[config.mk]
export PLATFORM = ihp-sg13g2
export DESIGN_NAME = param_arf_flat
export DESIGN_NICKNAME = d
export VERILOG_FILES = /design/src/rtl/param_arf_if.sv /design/src/rtl/param_arf.sv /design/src/flat_wrapper.sv
export SDC_FILE = /design/constraint.sdc
export NUM_CORES = 1
export LEC_CHECK = 0
export BUFFER_PORTS_ARGS = -buffer_cell sg13g2_buf_4
export CAP_MARGIN = 20
export CORE_ASPECT_RATIO = 1.1
export CORE_MARGIN = 25
export CORE_UTILIZATION = 60
export CTS_CLUSTER_DIAMETER = 50
export CTS_CLUSTER_SIZE = 6
export DETAILED_ROUTE_END_ITERATION = 10
export HOLD_SLACK_MARGIN = 0.12
export PLACE_DENSITY = 0.85
export SYNTH_ARGS = -nofsm -noshare
export SYNTH_HDL_FRONTEND = slang
export SYNTH_SLANG_ARGS = --single-unit
[constraint.sdc]
create_clock -name clk -period 2.3 [get_ports clk]
set_input_delay 0.115 -clock clk [delete_from_list [all_inputs] [get_ports clk]]
set_output_delay 0.115 -clock clk [all_outputs]
set_load 0.02 [all_outputs]
[src/rtl/param_arf_if.sv]
// Bus bundle for the parameterised register file: write controls, dual read selects,
// read data and the sticky wrap flags.
interface param_arf_if #(
  parameter int WIDTH    = 8,
  parameter int NUM_REGS = 4
);
  localparam int SEL_W = (NUM_REGS > 2) ? $clog2(NUM_REGS) : 1;

  logic [WIDTH-1:0]    I;
  logic [1:0]          FunSel;
  logic [NUM_REGS-1:0] RSel;
  logic [SEL_W-1:0]    OutASel;
  logic [SEL_W-1:0]    OutBSel;
  logic [WIDTH-1:0]    OutA;
  logic [WIDTH-1:0]    OutB;
  logic [NUM_REGS-1:0] WrapFlag;

  modport master (
    output I, FunSel, RSel, OutASel, OutBSel,
    input  OutA, OutB, WrapFlag
  );

  modport slave (
    input  I, FunSel, RSel, OutASel, OutBSel,
    output OutA, OutB, WrapFlag
  );
endinterface

[src/rtl/param_arf.sv]
// Parameterised register file with per-register inc/dec/load/clear, two combinational
// read ports and sticky wrap flags. Define PARAM_ARF_SAT_EN for saturating arithmetic.
module param_arf #(
  parameter int WIDTH    = 8,
  parameter int NUM_REGS = 4,
  parameter int STEP     = 1
) (
  input  logic        clk,
  input  logic        rst,
  param_arf_if.slave  bus
);
  localparam int SEL_W = (NUM_REGS > 2) ? $clog2(NUM_REGS) : 1;
  localparam logic [WIDTH:0] STEP_X = (WIDTH+1)'(STEP);

  typedef enum logic [1:0] {
    OP_DEC  = 2'b00,
    OP_INC  = 2'b01,
    OP_LOAD = 2'b10,
    OP_CLR  = 2'b11
  } op_e;

  logic [WIDTH-1:0]    reg_q [NUM_REGS];
  logic [WIDTH-1:0]    reg_d [NUM_REGS];
  logic [NUM_REGS-1:0] wrap_q;
  logic [NUM_REGS-1:0] wrap_d;
  op_e                 op;

  // Result packs {limit_hit, value}; limit_hit is the carry/borrow out of WIDTH bits.
  function automatic logic [WIDTH:0] inc_op(input logic [WIDTH-1:0] r);
    logic [WIDTH:0] sum;
    sum = {1'b0, r} + STEP_X;
`ifdef PARAM_ARF_SAT_EN
    return sum[WIDTH] ? {1'b1, {WIDTH{1'b1}}} : sum;
`else
    return sum;
`endif
  endfunction

  function automatic logic [WIDTH:0] dec_op(input logic [WIDTH-1:0] r);
    logic [WIDTH:0] diff;
    diff = {1'b0, r} - STEP_X;
`ifdef PARAM_ARF_SAT_EN
    return diff[WIDTH] ? {1'b1, {WIDTH{1'b0}}} : diff;
`else
    return diff;
`endif
  endfunction

  assign op = op_e'(bus.FunSel);

  always_comb begin
    logic [WIDTH:0] res;
    wrap_d = wrap_q;
    res    = '0;
    for (int k = 0; k < NUM_REGS; k++) begin
      reg_d[k] = reg_q[k];
      if (bus.RSel[k]) begin
        unique case (op)
          OP_DEC: begin
            res       = dec_op(reg_q[k]);
            reg_d[k]  = res[WIDTH-1:0];
            wrap_d[k] = wrap_q[k] | res[WIDTH];
          end
          OP_INC: begin
            res       = inc_op(reg_q[k]);
            reg_d[k]  = res[WIDTH-1:0];
            wrap_d[k] = wrap_q[k] | res[WIDTH];
          end
          OP_LOAD: reg_d[k] = bus.I;
          OP_CLR: begin
            reg_d[k]  = '0;
            wrap_d[k] = 1'b0;
          end
          default: reg_d[k] = reg_q[k];
        endcase
      end
    end
  end

  // State update: reset overrides any write issued in the same cycle.
  always_ff @(posedge clk) begin
    if (rst) begin
      for (int k = 0; k < NUM_REGS; k++) reg_q[k] <= '0;
      wrap_q <= '0;
    end else begin
      for (int k = 0; k < NUM_REGS; k++) reg_q[k] <= reg_d[k];
      wrap_q <= wrap_d;
    end
  end

  // Read ports: selects with no matching register fall through to zero.
  always_comb begin
    bus.OutA = '0;
    bus.OutB = '0;
    for (int k = 0; k < NUM_REGS; k++) begin
      if (bus.OutASel == SEL_W'(k)) bus.OutA = reg_q[k];
      if (bus.OutBSel == SEL_W'(k)) bus.OutB = reg_q[k];
    end
  end

  assign bus.WrapFlag = wrap_q;
endmodule

[src/flat_wrapper.sv]
// flat-port wrapper written by rule: the top's interface ports become plain ports
module param_arf_flat 
#(
  parameter int WIDTH    = 8,
  parameter int NUM_REGS = 4,
  parameter int STEP     = 1
)
  (clk, rst, bus_I, bus_FunSel, bus_RSel, bus_OutASel, bus_OutBSel, bus_OutA, bus_OutB, bus_WrapFlag);
  param_arf_if #(.WIDTH(WIDTH), .NUM_REGS(NUM_REGS)) bus_i ();
  input  logic clk;
  input  logic rst;
  input wire logic [$bits(bus_i.I)-1:0] bus_I;
  input wire logic [$bits(bus_i.FunSel)-1:0] bus_FunSel;
  input wire logic [$bits(bus_i.RSel)-1:0] bus_RSel;
  input wire logic [$bits(bus_i.OutASel)-1:0] bus_OutASel;
  input wire logic [$bits(bus_i.OutBSel)-1:0] bus_OutBSel;
  output wire logic [$bits(bus_i.OutA)-1:0] bus_OutA;
  output wire logic [$bits(bus_i.OutB)-1:0] bus_OutB;
  output wire logic [$bits(bus_i.WrapFlag)-1:0] bus_WrapFlag;
  assign bus_i.I = bus_I;
  assign bus_i.FunSel = bus_FunSel;
  assign bus_i.RSel = bus_RSel;
  assign bus_i.OutASel = bus_OutASel;
  assign bus_i.OutBSel = bus_OutBSel;
  assign bus_OutA = bus_i.OutA;
  assign bus_OutB = bus_i.OutB;
  assign bus_WrapFlag = bus_i.WrapFlag;
  param_arf #(.WIDTH(WIDTH), .NUM_REGS(NUM_REGS), .STEP(STEP)) u_core (.clk(clk), .rst(rst), .bus(bus_i));
endmodule
==> results of run 1 <==
-- power groups by stage --
| stage | sequential (uW) | combinational, uW | clock [uW] |
|---|---|---|---|
| final | 925 | 408 | 301 |
| after global routing | 929 | 446 | 342 |
| after CTS | 925 | 402 | 309 |
| after detailed placement | 935 | 395 | 0 |
| after global placement | 934 | 385 | 0 |
| after floorplan | 916 | 332 | 0 |
-- worst max-delay path, stage by stage, from the launching register on --
cell and delay [ps]:
dfrbpq_1 220, buf_1 170, and4_1 250, nand4_1 190
nor3_1 120, nor2_1 60, a221oi_1 120
-- metrics by stage --
stage / power (uW) / utilization [%] / hold WS, ps
after floorplan: 1250 / - / 256
after global placement: 1320 / 66.4 / 284
after detailed placement: 1330 / 66.4 / 282
after CTS: 1640 / 68.3 / 138
after global routing: 1720 / 68.3 / 148
final: 1630 / 68.3 / 168
-- registers in the layout, indices dropped and copies added (netlist names) --
signal / cells
u_core.bus.WrapFlag: 4
u_core.reg_q: 32
-- routing by layer --
metal   GRT usage, %  wire length (um)  vias to the layer above
Metal4         0.627              1020                        3
Metal2          19.8              6500                     1634
Metal3          12.8              6280                      170
Metal1             -                 -                     1785
Metal5             0                34                        -
-- cell type report --
| type | instances | area (um2) | area share (%) |
|---|---|---|---|
| Clock inverter | 4 | 21.8 | 0.307 |
| Timing Repair Buffer | 90 | 963 | 13.6 |
| Sequential cell | 36 | 1760 | 24.9 |
| Multi-Input combinational cell | 337 | 3830 | 54.1 |
| Inverter | 18 | 109 | 1.54 |
| Tie cell | 36 | 261 | 3.69 |
| Clock buffer | 9 | 131 | 1.84 |
-- final timing paths --
check                    startpoint                     end  slack, ps  cells after the start
max              u_core.reg_q[3][0]  u_core.bus.WrapFlag[3]       1030                      6
min                   bus_FunSel[0]      u_core.reg_q[2][4]        170                      4
max reg2reg      u_core.reg_q[3][0]  u_core.bus.WrapFlag[3]       1030                      6
min reg2reg  u_core.bus.WrapFlag[0]  u_core.bus.WrapFlag[0]        310                      2
-- Yosys cell counts (all sizes together) --
cell and count:
inv 18, nand2 18, or3 3, o21ai 51
and3 4, tiehi 1, xor2 7, xnor2 7
dfrbpq 36, nand3b 6, or2 4, nand2b 8
nor2b 8, nor3 25, and4 7, or4 2
buf 59, a22oi 14, a21oi 39, nor2 43
mux2 2, a221oi 15, nor4 6, and2 18
nand3 15, nand4 8, a21o 11, mux4 16
-- cell families after synthesis --
family / after synthesis
simple gates: 175
compound gates: 130
buf+inv: 77
flops: 36
mux: 18
xor+xnor: 14
other cells: 1
-- what timing repair did --
| action | in CTS | in global routing |
|---|---|---|
| hold buffers | 3 | 0 |
| endpoints found under the hold margin | 5 | 0 |
| gates resized for setup | 0 | 0 |
==> results.ini, run 1 <==
[synth]
synth_top_area_share_pct=27.5
synthSimpleGateAreaFrac_pct=25.8
yosysSeqAreaShare_pct=27.5
ys_types=38
synth_area_leaders=dfrbpq_1 28%, mux4_1 9.5%, o21ai_1 7.2%, a21oi_1 5.5%, nor2_1 4.8%
synth_area_per_cell_um2=14.2
synth_compound_gate_area_share_pct=20.7
synth_xor_area_share_pct=3.17
synth-seq-cells=36
syn_area_mm2=0.00641
synth_comb_area_leader=simple AND/OR/NAND/NOR gates
synth_mux_area_share_pct=10.1
yosysWarnings=1
synth_cells=451
yosysTopAreaCell=dfrbpq_1

[timing]
rsz0062_at_grt=no
max_slew_margin_pct=89.7
max_clock_freq_mhz=788
skew_ps=6.42
max_slew.worst_pin.slew_ps=259
slew_viol_final=0
fin_crit_ps=1270
drv_fanout=0
timing.final.ws_setup_ps=1030
setup_viol_count_final=0
min_period_over_period_pct=55.2
fin_tns_setup_ps=0
hold_violations=0

[cells_and_area]
num-fill-cells=526
layout_commonest_cell=o21ai_1
area_delta_synth_final_pct=10.4
final_cells=530
antennaDiodeCount=0
final_area_mm2=0.00708
final_cell_mix=51 x o21ai_1, 48 x buf_4, 48 x buf_1
final_layout_size_suffix_gt1_share_pct=10.9
final_nets=548

[floorplanning]
ioPinCount=40
die_h_um=158
fp-row-count=28
fp.dieArea_mm2=0.0235
start_util_pct=61.9
core_mm2=0.0104
nWellTaps=0
die_w_um=149

[routing]
drt_iter0_markers=316
ant_nets=0
wire_per_inst_um=26.1
vias=3592
drt-total-wl_um=13800
drc_errors=0
vias_per_cell=6.78
first_pass_iters=5

[place]
dpl.hpwl_um=10900
portBuffers=39
place_ws_ps=950
place_area_mm2=0.00688
place_congestion=0.596
dp_cells=514

[setup_path]
path_max_fanout=7
start_kind=register
cp.arrival_ps=1350
required_ps=2380
path_class=reg2reg
end_kind=register

[clock_tree]
clockBufferDepth=2
cts_made_buffers=9
cts_setup_buffers=0
cts_tree=done
cts.htree.levels=3
numClockSinks=36
root_buffer=buf_4
insertion_delay_ps=220
cts.clk_slew.worst_paths_ps=40

[pwr]
p_int_uw=1230
switchingPower_uw=405
netSwitchingFraction_pct=24.8
power_frac_seq_pct=56.6
power.share.clock_pct=18.4
powerDensity_mw_per_mm2=231
comb_power_share_pct=24.9
irDropWorstVdd_v=0.00158
p_leak_uw=0.242

[global_routing]
grt_use_total_pct=8.15
gr-total-overflow=0
antenna_found_initial=0
grt_max_degree=9
grt_pass1_wl_um=22100
grt_pass1_vias=3481

[status]
status=finished, final reports clean

[hold_path]
holdCritPathClass=in2reg

[job]
drv_cap=0

Note: power is estimated with default switching activity, not from simulation.
==> run 2, diff against run 1 <==
--- a/config.mk
+++ b/config.mk
@@ -5,6 +5,7 @@
 export SDC_FILE = /design/constraint.sdc
 export NUM_CORES = 1
 export LEC_CHECK = 0
+export ABC_AREA = 1
 export BUFFER_PORTS_ARGS = -buffer_cell sg13g2_buf_4
 export CAP_MARGIN = 20
 export CORE_ASPECT_RATIO = 1.1
@@ -14,7 +15,7 @@
 export CTS_CLUSTER_SIZE = 6
 export DETAILED_ROUTE_END_ITERATION = 10
 export HOLD_SLACK_MARGIN = 0.12
-export PLACE_DENSITY = 0.85
+export PLACE_DENSITY = 0.86
 export SYNTH_ARGS = -nofsm -noshare
 export SYNTH_HDL_FRONTEND = slang
 export SYNTH_SLANG_ARGS = --single-unit
==> constraint.sdc (replaced) <==
create_clock -name clk -period 1.3 [get_ports clk]
set_input_delay 0.065 -clock clk [delete_from_list [all_inputs] [get_ports clk]]
set_output_delay 0.065 -clock clk [all_outputs]
set_load 0.02 [all_outputs]
==> run 2 against run 1 <==
Effect of this change: synthesized cell count grew 16%; sequential share of layout area grew 0.73 points; register-to-register slack got worse by 970 ps; non-clock buffer count down 3; clock power increased by 81%; hold slack got worse by 16 ps; clock-buffer cell count unchanged; power rose by 73%; first-iteration DRC count is 35% higher; area after synthesis is 7.8% lower; die area decreased by 5.3%; critical path type unchanged.
==> results.ini, run 2 <==
[routing]
wl_metal4_um=1270
drc_errors=0
drt-total-wl_um=14300
drt_iter0_markers=428
ant_nets=0
vias=3907
wire_per_inst_um=23.3
first_pass_iters=5
vias_per_cell=6.35
top_layer=Metal5
metal3_length_um=6290
wl_metal2_um=6710

[pwr]
power.share.clock_pct=19.2
comb_power_share_pct=22.1
power_uw=2830
powerDensity_mw_per_mm2=410
power_frac_seq_pct=58.7
switchingPower_uw=736
p_leak_uw=0.200
irDropWorstVdd_v=0.00762
p_int_uw=2100
netSwitchingFraction_pct=26.0

[synth]
yosysTopAreaCell=dfrbpq_1
synth_cells=522
yosysWarnings=1
synth_area_leaders=dfrbpq_1 30%, nand2_1 11%, nor2_1 8.7%, nand3_1 7.4%, o21ai_1 6.1%
yosysSeqAreaShare_pct=29.8
synth-seq-cells=36
synth_area_per_cell_um2=11.3
yosysMostFrequentCell=nand2_1
syn_area_mm2=0.00591
ys_types=27
synth_common_cells=86 x nand2_1, 71 x nor2_1, 57 x inv_1
synth_top_area_share_pct=29.8
ys.flop_type=dfrbpq_1

[floorplanning]
core_mm2=0.00960
fp-row-count=27
nWellTaps=0
start_util_pct=61.6
die_w_um=145
fp.dieArea_mm2=0.0223
die_h_um=154
ioPinCount=40

[cells_and_area]
final_nets=633
layout_commonest_cell=nand2_1
area_delta_synth_final_pct=16.7
final_cell_mix=85 x nand2_1, 70 x nor2_1, 60 x inv_1
antennaDiodeCount=0
fin_util_pct=71.9
largest-register=u_core.reg_q
final_layout_size_suffix_gt1_share_pct=12.4
largest_register_ffs=32
final_cells=615

[job]
drv_cap=0

[clock_tree]
root_buffer=buf_4
numClockSinks=36
clockBufferDepth=2
cts.htree.levels=3
cts_made_buffers=9
insertion_delay_ps=230
cts_tree=done
cts.clk_slew.worst_paths_ps=50

[place]
dpl.hpwl_um=11200
portBuffers=39
place_congestion=0.550
dp_cells=582

[setup_path]
slowest_delay_ps=250
critPathCapture=u_core.reg_q[1][5]
end_kind=register
reg2reg_to=u_core.reg_q[1][5]
path_class=reg2reg
r2r_slack_ps=60
reg2reg_depth=8
path_cells=nor2_2, nand3_1, nor3_2, buf_1, o21ai_1, nand3_1, nor2_1, nor2_1
start_kind=register
cpMaxStageDelayCell=dfrbpq_1
required_ps=1400
path_max_fanout=7
cp-startpoint=u_core.reg_q[1][1]
reg2reg_from=u_core.reg_q[1][1]
cp.arrival_ps=1340

[timing]
skew_ps=6.28
fin_crit_ps=1240
setup_viol_count_final=0
max_slew.worst_pin.slew_ps=409
max_clock_freq_mhz=806
fin_tns_setup_ps=0
slew_viol_final=0
min_period_over_period_pct=95.4
max_slew_margin_pct=83.7
hold_violations=0
drv_fanout=0

[status]
status=finished, final reports clean

[global_routing]
grt_use_total_pct=8.69
grt_max_degree=9
antenna_found_initial=0
grt_pass1_wl_um=22500
grt_pass1_vias=3565
gr-total-overflow=0

[hold_path]
holdCritPathClass=in2reg

-- run 2: changes by cell type in the layout (fill, tap and decap cells not counted), sizes merged, moves of 8 or more --
cell	delta
and2	-16
nand2	+71
a221oi	-9
nor3	+13
inv	+40
nand3	+33
mux4	-16
nor2	+32
o21ai	-11
a22oi	+8
a21o	-11
-- run 2: worst min-delay path by stage --
| stage | startpoint | end | cells after the start |
|---|---|---|---|
| global placement | rst | u_core.bus.WrapFlag[3] | 2 |
| finish | bus_RSel[2] | u_core.bus.WrapFlag[2] | 4 |
| floorplan | bus_I[0] | u_core.reg_q[0][0] | 2 |
| detailed placement | rst | u_core.bus.WrapFlag[1] | 2 |
| global route | bus_I[4] | u_core.reg_q[0][4] | 5 |
| CTS | bus_I[4] | u_core.reg_q[0][4] | 5 |
-- run 2: what timing repair did --
action / CTS / global route
setup buffers: 0 / 13
resized for setup: 0 / 10
setup endpoints to repair: 0 / 9
hold endpoints to repair: 21 / 0
hold buffers: 7 / 0
-- run 2: power groups by stage --
stage                     registers [uW]  logic (uW)  clock network (uW)
after detailed placement            1680         580                   0
after global placement              1670         562                   0
after global routing                1670         690                 611
after floorplan                     1630         453                   0
final                               1660         625                 544
after CTS                           1660         596                 558
-- run 2: worst max-delay path, delay by kind of cell (launching register included) --
family	cells	cell delay (ps)
flip-flops	1	250
buffers and inverters	1	120
AND/OR/NAND/NOR	6	680
AO/OA/AOI/OAI	1	60
-- run 2: cell type report --
class                      count  area, um2
tie                           36        261
sequential                    36       1770
inverter                      58        319
timing repair buffer          87        982
multi-input combinational    385       3420
fill                         497       2700
clock buffer                   9        131
clock inverter                 4       21.8
-- run 2: metrics by stage --
stage                     hold slack [ps]  setup WS (ps)  cell area (um2)
after floorplan                       226            255             6170
after global placement                237            134             6490
after detailed placement              239           19.5             6490
after CTS                             139           15.1             6760
after global routing                  163          -13.1             6900
final                                 152           60.0             6900
-- run 2: logic make-up (layout without fill, tap and decap cells) --
logic type	count (synthesis)	after routing	synth area share, %
xor+xnor	1	1	0.246
compound gates	100	100	16.6
simple gates	284	284	40.3
other cells	1	36	0.123
buf+inv	100	158	12.9
flops	36	36	29.8
-- run 2: layer usage --
metal   global-route usage (%)  vias up
Metal1                       -     1909
Metal2                    22.2     1767
Metal3                    13.2      226
Metal4                   0.431        5
Metal5                  0.0473        -
==> run 3, diff against run 2 <==
--- a/config.mk
+++ b/config.mk
@@ -9,7 +9,6 @@
 export BUFFER_PORTS_ARGS = -buffer_cell sg13g2_buf_4
 export CAP_MARGIN = 20
 export CORE_ASPECT_RATIO = 1.1
-export CORE_MARGIN = 25
 export CORE_UTILIZATION = 60
 export CTS_CLUSTER_DIAMETER = 50
 export CTS_CLUSTER_SIZE = 6
==> run 3 against run 2 <==
Effect of this change: clock skew down 3.6 ps; via count decreased by 0.97%; final cell count down 0.81%; critical path depth unchanged; core utilization fell by 0.49 points; clock power is 0.9% lower; maximum frequency decreased by 0.66%; register-to-register slack is essentially flat; global-route usage is 1.9 points higher; largest power group unchanged; highest routed layer unchanged.
==> results.ini, run 3 (synthesized netlist as in run 2, its figures left out) <==
[routing]
wl_metal2_um=6670
vias_per_cell=6.34
drc_errors=0
wire_per_inst_um=23.0
metal3_length_um=6110
drt-total-wl_um=14000
drt_iter0_markers=430
wl_metal4_um=1180
vias=3869
first_pass_iters=5
ant_nets=0

[global_routing]
grt_use_total_pct=10.6
gr-total-overflow=0
grt_pass1_wl_um=22200
antenna_found_initial=0
grt_pass1_vias=3527
grt_max_degree=9

[clock_tree]
cts_made_buffers=9
numClockSinks=36
clockBufferDepth=2
cts_tree=done
cts.clk_slew.worst_paths_ps=40
insertion_delay_ps=230
root_buffer=buf_4
cts.htree.levels=3

[place]
place_congestion=0.544
place_area_mm2=0.00650
dpl.hpwl_um=10700
portBuffers=39

[floorplanning]
die_h_um=139
fp.dieArea_mm2=0.0180
core_mm2=0.00960
die_w_um=130
ioPinCount=40
fp-row-count=27
nWellTaps=0
start_util_pct=61.6

[cells_and_area]
final_nets=628
final_area_mm2=0.00685
layout_commonest_cell=nand2_1
largest_register_ffs=32
antennaDiodeCount=0
area_delta_synth_final_pct=15.9
final_cell_mix=85 x nand2_1, 70 x nor2_1, 60 x inv_1
final_layout_size_suffix_gt1_share_pct=12.0
largest-register=u_core.reg_q

[timing]
hold_violations=0
slew_viol_final=0
drv_fanout=0
min_period_over_period_pct=96.0
hold_slack_ps=148
max_slew.worst_pin.slew_ps=392
max_clock_freq_mhz=801
setup_viol_count_final=0
max_slew_margin_pct=84.4
fin_crit_ps=1250
skew_ps=2.68

[setup_path]
start_kind=register
cpMaxStageDelayCell=dfrbpq_1
cp.arrival_ps=1350
end_kind=register
slowest_delay_ps=240
path_class=reg2reg
path_max_fanout=7
path_cells=nor2_2, nand3_1, nor3_2, buf_1, o21ai_1, nand3_1, nor2_1, nor2_1
required_ps=1400

[pwr]
powerDensity_mw_per_mm2=411
irDropWorstVdd_v=0.00442
p_leak_uw=0.203

[status]
status=finished, final reports clean

[job]
drv_cap=0

[hold_path]
holdCritPathClass=in2reg

[run 3: changes by cell type in the layout (fill, tap and decap cells not counted), sizes merged]
cell / before / now
buf: 89 / 84
[run 3: critical path, delay by kind of cell (launching register included)]
family | cells | cell delay, ps
AND/OR/NAND/NOR | 6 | 690
flip-flops | 1 | 240
buffers and inverters | 1 | 120
AO/OA/AOI/OAI | 1 | 70
[run 3: cell type report]
class / count / area, um2
Multi-Input combinational cell: 385 / 3410
Fill cell: 498 / 2750
Tie cell: 36 / 261
Clock inverter: 4 / 21.8
Clock buffer: 9 / 131
Inverter: 58 / 319
Sequential cell: 36 / 1770
Timing Repair Buffer: 82 / 943
[run 3: through the flow]
step                      util [%]  total power [uW]  cells  setup WS, ps  TNS (ps)
after detailed placement      67.7              2250    583          53.1         0
final                         71.4              2820    610          51.7         0
after CTS                     70.4              2810    603          38.8         0
after floorplan                  -              2080    557           255         0
after global routing          71.4              2960    610         -21.6     -37.2
after global placement        67.7              2230    583           133         0
[run 3: what timing repair did]
item,in CTS,in global routing
resized for setup,0,9
hold endpoints to repair,20,0
hold buffers,7,0
setup buffers,0,7
setup endpoints to repair,0,13
[run 3: final timing paths]
kind	start	end	slack [ps]	cells past startpoint
hold / removal	bus_I[4]	u_core.reg_q[0][4]	150	5
setup reg to reg	u_core.reg_q[1][0]	u_core.reg_q[1][5]	50	8
hold reg to reg	u_core.bus.WrapFlag[2]	u_core.bus.WrapFlag[2]	300	2
setup / recovery	u_core.reg_q[1][0]	u_core.reg_q[1][5]	50	8
[run 3: power breakdown]
part	internal (uW)	total (uW)	switching [uW]
logic	243	617	374
clock network	263	539	276
registers	1590	1660	75.3
total	2090	2820	725
[run 3: metal layers]
layer / global-route usage [%] / part of all wire (%) / vias up
Metal2: 28.0 / 47 / 1730
Metal4: 0.369 / 8.4 / 6
Metal3: 15.7 / 43 / 232
Metal1: - / - / 1901
Metal5: 0.117 / 0.60 / -
